<file path="src/rtl/edge_event_pkg.sv">
// Shared constants and helpers for the edge event counter slice.
package edge_event_pkg;

  localparam int unsigned EDGE_RISE = 0;
  localparam int unsigned EDGE_FALL = 1;
  localparam int unsigned EDGE_BOTH = 2;

  // All-ones value of a counter of the given width.
  function automatic longint unsigned cnt_max(int unsigned width);
    return (64'd1 << width) - 64'd1;
  endfunction

endpackage

</file>
<file path="src/rtl/sync_edge_detect.sv">
// Synchronises an asynchronous event line and flags the selected edge once the
// chain has settled after reset.
module sync_edge_detect
  import edge_event_pkg::*;
#(
  parameter int unsigned SYNC_STAGES = 2,
  parameter int unsigned EDGE_MODE   = EDGE_RISE
) (
  input  logic i_clk,
  input  logic i_rstn,
  input  logic i_evt_in,
  output logic o_edge
);

  localparam int unsigned ArmW = $clog2(SYNC_STAGES + 2);
  localparam logic [ArmW-1:0] ArmDone = ArmW'(SYNC_STAGES + 1);

  logic [SYNC_STAGES-1:0] r_sync;
  logic                   r_hist;
  logic [ArmW-1:0]        r_arm;

  logic w_s;
  logic w_rise;
  logic w_fall;
  logic w_sel;
  logic w_armed;

  assign w_s     = r_sync[SYNC_STAGES-1];
  assign w_rise  = w_s & ~r_hist;
  assign w_fall  = ~w_s & r_hist;
  assign w_armed = (r_arm == ArmDone);

  always_comb begin
    w_sel = 1'b0;
    case (EDGE_MODE)
      EDGE_RISE: w_sel = w_rise;
      EDGE_FALL: w_sel = w_fall;
      default:   w_sel = w_rise | w_fall;
    endcase
  end

  assign o_edge = w_sel & w_armed;

  // History keeps tracking while disarmed so the first armed cycle sees a settled pair.
  always_ff @(posedge i_clk) begin
    if (!i_rstn) begin
      r_sync <= '0;
      r_hist <= 1'b0;
      r_arm  <= '0;
    end else begin
      r_sync <= {r_sync[SYNC_STAGES-2:0], i_evt_in};
      r_hist <= w_s;
      if (!w_armed) begin
        r_arm <= r_arm + 1'b1;
      end
    end
  end

endmodule

</file>
<file path="src/rtl/edge_event_counter.sv">
// Single-clock up/down event counter with load, clear, terminal count and a
// sticky wrap flag, fed by a synchronised edge detector.
module edge_event_counter
  import edge_event_pkg::*;
#(
  parameter int unsigned WIDTH       = 4,
  parameter int unsigned EDGE_MODE   = EDGE_RISE,
  parameter int unsigned SYNC_STAGES = 2
) (
  input  logic             i_clk,
  input  logic             i_rstn,
  input  logic             i_evt_in,
  input  logic             i_en,
  input  logic             i_up_dn,
  input  logic             i_load,
  input  logic [WIDTH-1:0] i_load_val,
  input  logic             i_clr,
  output logic [WIDTH-1:0] o_cnt,
  output logic             o_tc,
  output logic             o_ovf,
  output logic             o_evt_pulse
);

  localparam logic [WIDTH-1:0] CntMax = WIDTH'(cnt_max(WIDTH));

  logic [WIDTH-1:0] r_cnt;
  logic             r_ovf;
  logic             r_evt_pulse;

  logic             w_edge;
  logic [WIDTH-1:0] w_cnt_nxt;
  logic             w_ovf_nxt;

  sync_edge_detect #(
    .SYNC_STAGES(SYNC_STAGES),
    .EDGE_MODE  (EDGE_MODE)
  ) u_sync_edge_detect (
    .i_clk   (i_clk),
    .i_rstn  (i_rstn),
    .i_evt_in(i_evt_in),
    .o_edge  (w_edge)
  );

  // Clear beats load beats count; an event colliding with either is dropped.
  always_comb begin
    w_cnt_nxt = r_cnt;
    w_ovf_nxt = r_ovf;
    if (i_clr) begin
      w_cnt_nxt = '0;
      w_ovf_nxt = 1'b0;
    end else if (i_load) begin
      w_cnt_nxt = i_load_val;
    end else if (i_en && w_edge) begin
      if (i_up_dn) begin
        w_cnt_nxt = r_cnt + 1'b1;
        if (r_cnt == CntMax) begin
          w_ovf_nxt = 1'b1;
        end
      end else begin
        w_cnt_nxt = r_cnt - 1'b1;
        if (r_cnt == '0) begin
          w_ovf_nxt = 1'b1;
        end
      end
    end
  end

  always_ff @(posedge i_clk) begin
    if (!i_rstn) begin
      r_cnt       <= '0;
      r_ovf       <= 1'b0;
      r_evt_pulse <= 1'b0;
    end else begin
      r_cnt       <= w_cnt_nxt;
      r_ovf       <= w_ovf_nxt;
      r_evt_pulse <= w_edge;
    end
  end

  assign o_cnt       = r_cnt;
  assign o_ovf       = r_ovf;
  assign o_evt_pulse = r_evt_pulse;
  assign o_tc        = i_up_dn ? (r_cnt == CntMax) : (r_cnt == '0);

endmodule

</file>
<file path="config.mk">
export PLATFORM = ihp-sg13g2
export DESIGN_NAME = edge_event_counter
export DESIGN_NICKNAME = d
export VERILOG_FILES = /design/src/rtl/edge_event_pkg.sv /design/src/rtl/sync_edge_detect.sv /design/src/rtl/edge_event_counter.sv
export SDC_FILE = /design/constraint.sdc
export NUM_CORES = 1
export LEC_CHECK = 0
export BUFFER_PORTS_ARGS = -buffer_cell sg13g2_buf_2
export CAP_MARGIN = 25
export CORE_AREA = 18 18 81 84
export DETAILED_ROUTE_END_ITERATION = 8
export DIE_AREA = 0 0 99 102
export GPL_TIMING_DRIVEN = 0
export SYNTH_ARGS = -nofsm -noshare
export SYNTH_HDL_FRONTEND = slang
export SYNTH_SLANG_ARGS = --single-unit
</file>
<file path="constraint.sdc">
create_clock -name i_clk -period 1.5 [get_ports i_clk]
set_input_delay 0.225 -clock i_clk [delete_from_list [all_inputs] [get_ports i_clk]]
set_output_delay 0.225 -clock i_clk [all_outputs]
set_load 0.005 [all_outputs]
</file>
Word-level counts from Yosys, hierarchy flattened
Index checks and enable logic that the tools add are counted.
Storage, ports and cells
  register bits: 11
  bits of input ports: 11
  logic and storage cells: 30
Operators by class
  add/subtract/negate cells: 3
  equal/unequal tests: 3
  muxes and demuxes: 7
  bitwise operators: 5
  reductions and logical operators: 6
Operators by type and width (number)
  $mux W4: 3
  $add A4 B1 Y4 const B: 1
  $eq A4 B4 Y1 const B: 1
  $logic_not A4 Y1: 1
  $mux W1: 4
  $reduce_and A4 Y1: 1
  $reduce_bool A2 Y1: 2
  $sub A4 B1 Y4 const B: 1
  $not A1 Y1: 3
  $add A2 B1 Y2 const B: 1
  $and A1 B1 Y1: 2
  $eq A2 B2 Y1 const B: 1
  $ne A2 B1 Y1 const B: 1
  $reduce_or A2 Y1: 1
  $logic_and A1 B1 Y1: 1

Logic depth before layout (Yosys ltp)
Gate-level depths: netlist of run 1.
  depth after elaboration: 6
  mapped depth: 5
  mapped depth without buffers: 4

Cells and area by module
Synthesis of run 1 repeated with hierarchy kept, for this count alone.
Second synthesis, totals
  cells, all modules: 70
  area total of the unflattened synthesis: 1139.3 µm²
Modules (own cells, without submodules)
  edge_event_counter: instances 1, cells each 55, area an instance 805.5 µm², seq. area each 293.9 µm²
  sync_edge_detect: instances 1, cells each 15, area an instance 333.8 µm², seq. area each 244.9 µm²

Worst setup path after synthesis of run 1
No wires, ideal clock.
  kind: register to register
  from: register r_cnt[0], in the netlist o_cnt[0]
  to: register r_cnt[3], in the netlist o_cnt[3]
  arrival: 690 ps
  required time: 1379 ps
  slack: 689 ps
  cell stages (with the launch flop): 5
  path buffers: 0
  period minus slack after synthesis: 811 ps
  path through: dfrbpq_1 and4_1 or2_1 and4_1 nor3_2
On the way
  word-level cells in the longest chain between the ends: 4
  elaborated cells between the ends (all ways): 5
Ends and longest elaborated chain
  start, declared: RTL line edge_event_counter.sv:26  | logic [WIDTH-1:0] r_cnt;
  start signal, assigned: RTL line edge_event_counter.sv:74  | r_cnt <= w_cnt_nxt;
  $sub A4 B1 Y4 or $add A4 B1 Y4 (tied branches): RTL line edge_event_counter.sv:60, edge_event_counter.sv:55
  $mux W4 *: RTL line edge_event_counter.sv:54  | if (i_up_dn) begin
  $mux W4 *: RTL line edge_event_counter.sv:53  | end else if (i_en && w_edge) begin
  $mux W4 *: RTL line edge_event_counter.sv:51  | end else if (i_load) begin
Mark *: on every way between the ends. The rest lies on a longest branch, timed or not. The select of a mux whose other input is x is not followed.
A chain may end at the register's enable or synchronous reset.

Final worst setup path of run 1
  from: register r_cnt[0], in the netlist o_cnt[0]
  to: output o_tc
On the way
  word-level cells in the longest chain between the ends: 2
  elaborated cells between the ends (all ways): 3
Ends and longest elaborated chain
  $eq A4 B4 Y1 or $logic_not A4 Y1 (tied branches): RTL line edge_event_counter.sv:83  | assign o_tc = i_up_dn ? (r_cnt == CntMax) : (r_cnt == '0);
  $mux W1 *: RTL line edge_event_counter.sv:83
  end, declared: RTL line edge_event_counter.sv:19  | output logic o_tc,
Mark *: on every way between the ends. The rest lies on a longest branch, timed or not.

==> flow_metrics.tcl, run 1 <==
set metrics [dict create \
    status "complete, no violations" \
    htree_levels 1 \
    worstPathBufferInverterCount 1 \
    vias 445 \
    cts.reportedPaths.clkPinSlew_ps 70 \
    grt_pass1_vias 476 \
    min_path_type "input port to flop" \
    hold_buffers 0 \
    grt-ovfl-total 0 \
    die_h_um 102 \
    finalHoldViolCount 0 \
    antenna_found_initial 0 \
    cts_tree "built" \
    cts_setup_buffers 0 \
    synth_top_area_cell "dfrbpq_1" \
    synth.most_common_cell "dfrbpq_1" \
    synth_top_area_share_pct 52.66 \
    worst_ir_drop_vdd_mv 1.908 \
    start_kind "flop" \
    end_kind "output pin" \
    cts_made_buffers 3 \
    drive_gt1_share_pct 29.89 \
    drc 0 \
    wirelength_metal2_mm 1.148 \
    fin_nets 99 \
    wl_metal3_um 634 \
    synth-main-ff-cell "dfrbpq_1" \
    cp_max_fo 7 \
    io_buffers 17 \
    clk_path_buf_depth 2 \
    fp.dieW_um 99 \
    wl_mm 1.802 \
    drv_fanout 0 \
    tap_cells 0 \
    antenna_left 0 \
    yosys-top-cells-area "dfrbpq_1, o21ai_1, a21oi_1, and2_1, and4_1" \
    insertion_delay_ps 170 \
    slowest_delay_ps 260 \
    setup_viol 0 \
    cp_cell_sequence "nor4_2, mux2_1, buf_2" \
    via_per_inst 5.115 \
    ctsResizeCount 0 \
    cap_violations 0 \
    avgSynthCellArea_um2 18.61 \
    ys_warn_count 1 \
    num_rows 17 \
    cpMaxStageDelayCell "dfrbpq_1" \
    root_buffer "buf_2" \
    metal4WireLength_um 19 \
    worstSetupPathType "flop to output pin" \
    synth_area_um2 1023 \
    ys_seq_area_share_pct 52.66 \
    rsz0062_at_grt "false" \
    p_leak_nw 172.8 \
    n_fill_cell 278 \
    min_period_ps 1065 \
    first_iter_violations 27 \
    worstPathArrival_ps 840 \
    die_area_um2 10100 \
    required_ps 1270 \
    hpwl_mm 1.459 \
    critPathTopFamily "flip-flops" \
    wl_per_cell_um 20.71 \
    grt_start_max_net_pins 9 \
    gp_congestion 0.4542 \
    slew_headroom_pct 92.55 \
    drt_pre_antenna_iters 4 \
    synth_seq_cells 11 \
    grt_pass1_wl_mm 2.894 \
    initial_utilization_pct 25.52 \
    globalRouteTotalUtil_pct 2.847 \
    syn_inst 55 \
    core_area_um2 4010 \
    design_power_total_w 0.0005666 \
    fin_worst_skew_ps 6.931 \
    diodes 0 \
    max_freq_mhz 938.7 \
    synth_commonest_cells "dfrbpq_1, o21ai_1, a21oi_1, and2_1, or2_1" \
    cts_sinks 11 \
    synthDistinctLibCells 21 \
    fin_tns_setup_ps 0 \
    p_per_area_nw_per_um2 439.2 \
    drv_slew 0 \
    post-route-period-util_pct 71.02 \
    area_growth_pct 26.06 \
    io_pins 18 \
    tightest_slew_ps 186.9 \
]
## through the flow
stage	setup WS (ps)	instance area, µm²	hold WS (ps)	std cells	utilization [%]
CTS	420.8	1290	199.5	87	32.17
finish	434.7	1290	204.1	87	32.17
floorplan	688.6	1096	248.6	65	-
global route	344.2	1290	182.5	87	32.17
global placement	589.0	1250	251.4	82	31.18
detailed placement	585.1	1257	256.5	83	31.36
## registers in the layout, summed over array words and instances, names as in the netlist
register / count
o_ovf: 1
o_evt_pulse: 1
u_sync_edge_detect.r_arm: 2
o_cnt: 4
u_sync_edge_detect.r_sync: 2
u_sync_edge_detect.r_hist: 1
## logic make-up after synthesis
kind of cell | synth area share [%]
compound gates | 9.752
xor+xnor | 4.255
buf+inv | 4.078
flops | 52.66
mux | 1.773
other cells | 0.7092
simple gates | 26.77
## cell type report
cell class	count	area (µm²)	share of cell area, %
plain buffers	1	23.59	1.828
clock buffers	3	27.22	2.110
clock inverters	1	5.443	0.4219
inverters	3	18.14	1.406
multi-input cells	39	435.5	33.76
flip-flops and latches	11	538.9	41.77
tie cells	11	79.83	6.188
repair buffers	18	161.5	12.52
## cells in the final DEF, fill, tap and decap left out
master	instances
mux2_1	1
nor3_2	2
buf_2	20
and3_1	2
o21ai_1	6
dfrbpq_1	11
tiehi	11
inv_1	3
a21oi_1	5
xor2_1	1
nor2b_1	1
inv_2	1
or2_1	4
nor4_2	1
and4_1	3
buf_1	1
buf_8	1
nand2b_1	2
nand3_1	2
and2_1	5
xnor2_1	2
nor2b_2	1
nand4_1	1
## where the power goes
part	total, W	internal (W)	switching (W)
clock network	0.000107	0.0000421	0.0000644
logic	0.0000473	0.0000245	0.0000228
registers	0.000413	0.000406	0.00000647
## routing by layer
metal / vias up / track usage (%) / part of all wire (%)
Metal1: 251 / - / -
Metal3: 4 / 3.642 / 35
Metal4: 0 / 0 / 1.1
Metal2: 190 / 8.228 / 64
Metal5: - / 0 / 0
## final timing paths
kind | from | endpoint | slack, ps | depth (start not counted)
max | o_cnt[0]$_SDFFE_PP0P_ | o_tc | 430 | 3
min | i_evt_in | u_sync_edge_detect.r_sync[0]$_SDFF_PN0_ | 200 | 2
max reg2reg | o_cnt[0]$_SDFFE_PP0P_ | o_ovf$_SDFFE_PP0P_ | 610 | 4
min reg2reg | u_sync_edge_detect.r_sync[0]$_SDFF_PN0_ | u_sync_edge_detect.r_sync[1]$_SDFF_PN0_ | 270 | 1
(Power assumes the default switching activity.)
==> run 2: changes to the inputs <==
==> constraint.sdc (replaced) <==
create_clock -name i_clk -period 0.86 [get_ports i_clk]
set_input_delay 0.129 -clock i_clk [delete_from_list [all_inputs] [get_ports i_clk]]
set_output_delay 0.129 -clock i_clk [all_outputs]
set_load 0.005 [all_outputs]
==> flow_metrics.tcl, run 2 (same netlist as run 1, synthesis figures left out) <==
set metrics [dict create \
    gp_congestion 0.4542 \
    r2r-start "o_cnt[1]$_SDFFE_PP0P_" \
    reg2reg_slack_ps 0 \
    diodes 0 \
    insertion_delay_ps 170 \
    root_buffer "buf_2" \
    hold_buffers 0 \
    wl_per_cell_um 19.76 \
    post-route-period-util_pct 101.4 \
    wl_mm 1.917 \
    grt-ovfl-total 0 \
    hold_start "i_evt_in" \
    grt_pass1_vias 521 \
    grt.busiest_layer "Metal2" \
    end_kind "output pin" \
    worstPathArrival_ps 740 \
    slowest_delay_ps 220 \
    worstReg2RegEnd "o_cnt[2]$_SDFFE_PP0P_" \
    tap_cells 0 \
    tightest_slew_ps 193.9 \
    holdPathEnd "u_sync_edge_detect.r_sync[0]$_SDFF_PN0_" \
    worst_ir_drop_vdd_mv 2.931 \
    area_growth_pct 34.93 \
    core_area_um2 4010 \
    slew_headroom_pct 92.27 \
    rsz0062_at_grt "true" \
    drc 0 \
    holdWs_ps 109.7 \
    cts_made_buffers 3 \
    fin_util_pct 34.43 \
    largest_register_ffs 4 \
    cpMaxStageDelayCell "dfrbpq_2" \
    cts.reportedPaths.clkPinSlew_ps 70 \
    first_iter_violations 31 \
    globalRouteTotalUtil_pct 3.035 \
    hpwl_mm 1.459 \
    layout_common_cells "buf_2, tiehi, buf_1, o21ai_1, dfrbpq_1" \
    p_per_area_nw_per_um2 727.9 \
    fin_ws_ps -11.77 \
    fp.dieW_um 99 \
    grt_start_max_net_pins 9 \
    status "finished with violations" \
    finalHoldViolCount 0 \
    use_metal3_pct 3.902 \
    design_power_total_w 0.001005 \
    min_period_ps 871.8 \
    fin_area_um2 1381 \
    via_per_inst 5.134 \
    cts_tree "built" \
    drv_fanout 0 \
    fin_worst_skew_ps 6.348 \
    worstSetupPathType "flop to output pin" \
    die_h_um 102 \
    cts_sinks 11 \
    cp_max_fo 3 \
    start_kind "flop" \
    vias 498 \
    r2r_cells 5 \
    cp_cell_sequence "and4_1, mux2_1, buf_2" \
    required_ps 730 \
    initial_utilization_pct 25.52 \
    clk_path_buf_depth 2 \
    num_rows 17 \
    layout_commonest_cell "buf_2" \
    htree_levels 1 \
    io_pins 18 \
    io_buffers 17 \
    min_path_type "input port to flop" \
    die_area_um2 10100 \
    antenna_found_initial 0 \
    setup_viol 3 \
    min_path_cells 2 \
    violations "setup timing" \
    grt_use_metal4_pct 0 \
    drive_gt1_share_pct 35.05 \
    place_area_um2 1257 \
    drt_pre_antenna_iters 4 \
    grt_util_metal2_pct 8.745 \
    cap_violations 0 \
    fin_nets 109 \
    antenna_left 0 \
    grt_pass1_wl_mm 3.139 \
    drv_slew 0 \
    p_leak_nw 168.6 \
    max_freq_mhz 1147 \
]
[run 2: cell types whose count changed in the layout (fill, tap and decap cells not counted), sizes merged]
cell / before / now
buf: 22 / 32
[run 2: per-layer routing]
metal	routed length, µm	vias to the layer above	part of all wire [%]
Metal5	0	-	0
Metal4	46	0	2.4
Metal3	680	10	35
Metal2	1190	217	62
Metal1	-	271	-
[run 2: where the power goes]
| part | internal [W] | total, W | switching (W) |
|---|---|---|---|
| sequential | 0.000713 | 0.000720 | 0.00000727 |
| combinational | 0.0000515 | 0.0000997 | 0.0000482 |
| clock | 0.0000734 | 0.000185 | 0.000112 |
[run 2: critical path, delay by kind of cell, from the launching register on]
family / cells / cell delay [ps]
flip-flops: 1 / 220
AND/OR/NAND/NOR: 1 / 170
multiplexers: 1 / 110
buffers and inverters: 1 / 80
[run 2: stage by stage]
step | instances | worst slack [ps] | setup TNS, ps
after floorplan | 65 | 48.56 | 0
after global placement | 82 | 8.124 | 0
after detailed placement | 83 | -15.21 | -24.05
after CTS | 96 | -25.96 | -30.12
after global routing | 97 | -84.22 | -281.8
final | 97 | -11.77 | -15.94
[run 2: repair_timing]
| action | in CTS | in global routing |
|---|---|---|
| pin swaps | 4 | 4 |
| endpoints found under the setup margin | 5 | 5 |
| resized for setup | 5 | 1 |
| setup buffers | 9 | 1 |
[run 2: worst max path at each step]
stage,to,from
after floorplan,o_cnt[3]$_SDFFE_PP0P_,o_cnt[0]$_SDFFE_PP0P_
after global placement,o_cnt[3]$_SDFFE_PP0P_,o_cnt[0]$_SDFFE_PP0P_
after detailed placement,o_ovf$_SDFFE_PP0P_,o_cnt[0]$_SDFFE_PP0P_
after CTS,o_tc,o_cnt[1]$_SDFFE_PP0P_
after global routing,o_cnt[1]$_SDFFE_PP0P_,o_cnt[0]$_SDFFE_PP0P_
final,o_tc,o_cnt[2]$_SDFFE_PP0P_
[run 2: final cells by class]
cell class / count / area (µm²)
Fill cell: 272 / 2629
Inverter: 3 / 18.14
Timing Repair Buffer: 28 / 237.7
Tie cell: 11 / 79.83
Buffer: 1 / 23.59
Clock inverter: 1 / 5.443
Multi-Input combinational cell: 39 / 440.9
Clock buffer: 3 / 27.22
Sequential cell: 11 / 547.9
==> run 3: changes to the inputs <==
==> constraint.sdc (replaced) <==
create_clock -name i_clk -period 0.9 [get_ports i_clk]
set_input_delay 0.135 -clock i_clk [delete_from_list [all_inputs] [get_ports i_clk]]
set_output_delay 0.135 -clock i_clk [all_outputs]
set_load 0.005 [all_outputs]
==> flow_metrics.tcl, run 3 (same netlist as run 1, synthesis figures left out) <==
set metrics [dict create \
    use_metal3_pct 3.716 \
    status "complete, no violations" \
    tightest_slew_ps 185.1 \
    first_iter_violations 24 \
    root_buffer "buf_2" \
    cap_violations 0 \
    fp.dieW_um 99 \
    slew_headroom_pct 92.62 \
    r2r_cells 5 \
    hold_buffers 0 \
    cts_made_buffers 3 \
    start_kind "flop" \
    layout_common_cells "buf_2, tiehi, o21ai_1, dfrbpq_1" \
    p_per_area_nw_per_um2 714.2 \
    grt_use_metal4_pct 0 \
    grt_pass1_wl_mm 3.031 \
    num_rows 17 \
    min_path_cells 2 \
    die_area_um2 10100 \
    worstSetupPathType "flop to output pin" \
    n_fill_cell 271 \
    grt_pass1_vias 493 \
    tap_cells 0 \
    io_buffers 17 \
    initial_utilization_pct 25.52 \
    wl_per_cell_um 20.29 \
    drc 0 \
    clk_path_buf_depth 2 \
    r2r-start "o_cnt[1]$_SDFFE_PP0P_" \
    fin_nets 104 \
    diodes 0 \
    cp_max_fo 3 \
    antenna_left 0 \
    worst_ir_drop_vdd_mv 7.354 \
    core_area_um2 4010 \
    layout_commonest_cell "buf_2" \
    metal4WireLength_um 29 \
    hold_start "i_evt_in" \
    io_pins 18 \
    finalHoldViolCount 0 \
    drv_slew 0 \
    post-place-ws_ps 24.79 \
    grt_start_max_net_pins 9 \
    reg2reg_slack_ps 30 \
    holdPathEnd "u_sync_edge_detect.r_sync[0]$_SDFF_PN0_" \
    die_h_um 102 \
    antenna_found_initial 0 \
    grt.busiest_layer "Metal2" \
    wirelength_metal2_mm 1.173 \
    htree_levels 1 \
    instances_no_fill 92 \
    drv_fanout 0 \
    cts_sinks 11 \
    wl_metal3_um 664 \
    drive_gt1_share_pct 34.78 \
    post-route-period-util_pct 97.83 \
    rsz0062_at_grt "true" \
    multi_input_area_um2 435.5 \
    gp_congestion 0.4542 \
    cts_tree "built" \
    largest_register_ffs 4 \
    p_leak_nw 171.4 \
    grt_util_metal2_pct 8.604 \
    worstReg2RegEnd "o_cnt[2]$_SDFFE_PP0P_" \
    wl_mm 1.867 \
    min_period_ps 880.5 \
    end_kind "output pin" \
    area_growth_pct 30.67 \
    worstPathArrival_ps 750 \
    via_per_inst 5.054 \
    globalRouteTotalUtil_pct 2.952 \
    insertion_delay_ps 170 \
    max_freq_mhz 1136 \
    required_ps 760 \
    regArea_um2 547.9 \
    min_path_type "input port to flop" \
    grt-ovfl-total 0 \
    fin_ws_ps 19.51 \
    dp.cells 83 \
    fin_worst_skew_ps 7.994 \
    hpwl_mm 1.459 \
    drt_pre_antenna_iters 3 \
    vias 465 \
    cts.reportedPaths.clkPinSlew_ps 70 \
    design_power_total_w 0.0009550 \
    setup_viol 0 \
]
run 3: stage by stage:
stage          setup TNS, ps  instance area [µm²]  hold WS, ps  utilization (%)
5_1_grt               -170.3                 1337        92.36            33.35
6_report                   0                 1337        114.0            33.35
4_1_cts                    0                 1334        109.5            33.26
2_1_floorplan              0                 1096        219.6                -
3_3_place_gp               0                 1250        251.4            31.18
3_5_place_dp               0                 1257        256.5            31.36
run 3: worst max path at each step:
| stage | to | start | depth (start not counted) | slack (ps) |
|---|---|---|---|---|
| 5_1_grt | o_tc | o_cnt[1]$_SDFFE_PP0P_ | 3 | -50 |
| 6_report | o_tc | o_cnt[2]$_SDFFE_PP0P_ | 3 | 20 |
| 3_5_place_dp | o_ovf$_SDFFE_PP0P_ | o_cnt[0]$_SDFFE_PP0P_ | 4 | 20 |
| 4_1_cts | o_cnt[1]$_SDFFE_PP0P_ | o_cnt[0]$_SDFFE_PP0P_ | 5 | 7 |
| 3_3_place_gp | o_cnt[3]$_SDFFE_PP0P_ | o_cnt[0]$_SDFFE_PP0P_ | 4 | 50 |
| 2_1_floorplan | o_cnt[3]$_SDFFE_PP0P_ | o_cnt[0]$_SDFFE_PP0P_ | 4 | 90 |
run 3: report_power, final:
group          switching, W  internal, W
clock network      0.000108    0.0000701
logic             0.0000420    0.0000449
registers        0.00000810     0.000681
total              0.000159     0.000796
run 3: area by class of cell:
class                   count  share of cell area [%]
plain buffers               1                   1.764
clock buffers               3                   2.035
clock inverters             1                  0.4071
inverters                   3                   1.357
multi-input cells          39                   32.56
flip-flops and latches     11                   40.98
tie cells                  11                   5.970
repair buffers             23                   14.93
run 3: what timing repair did:
action,in CTS,in global routing
pin swaps,1,5
setup buffers,5,0
resized for setup,3,2
setup endpoints to repair,2,5
run 3: routing by layer:
| metal | vias to the layer above | share of wire, % |
|---|---|---|
| Metal1 | 261 | - |
| Metal2 | 198 | 63 |
| Metal3 | 6 | 36 |
| Metal4 | 0 | 1.6 |
| Metal5 | - | 0 |
run 3: worst max-delay path, stage by stage, from the launching register on:
cell	delay (ps)
dfrbpq_2	220
and4_1	170
mux2_1	110
buf_2	80
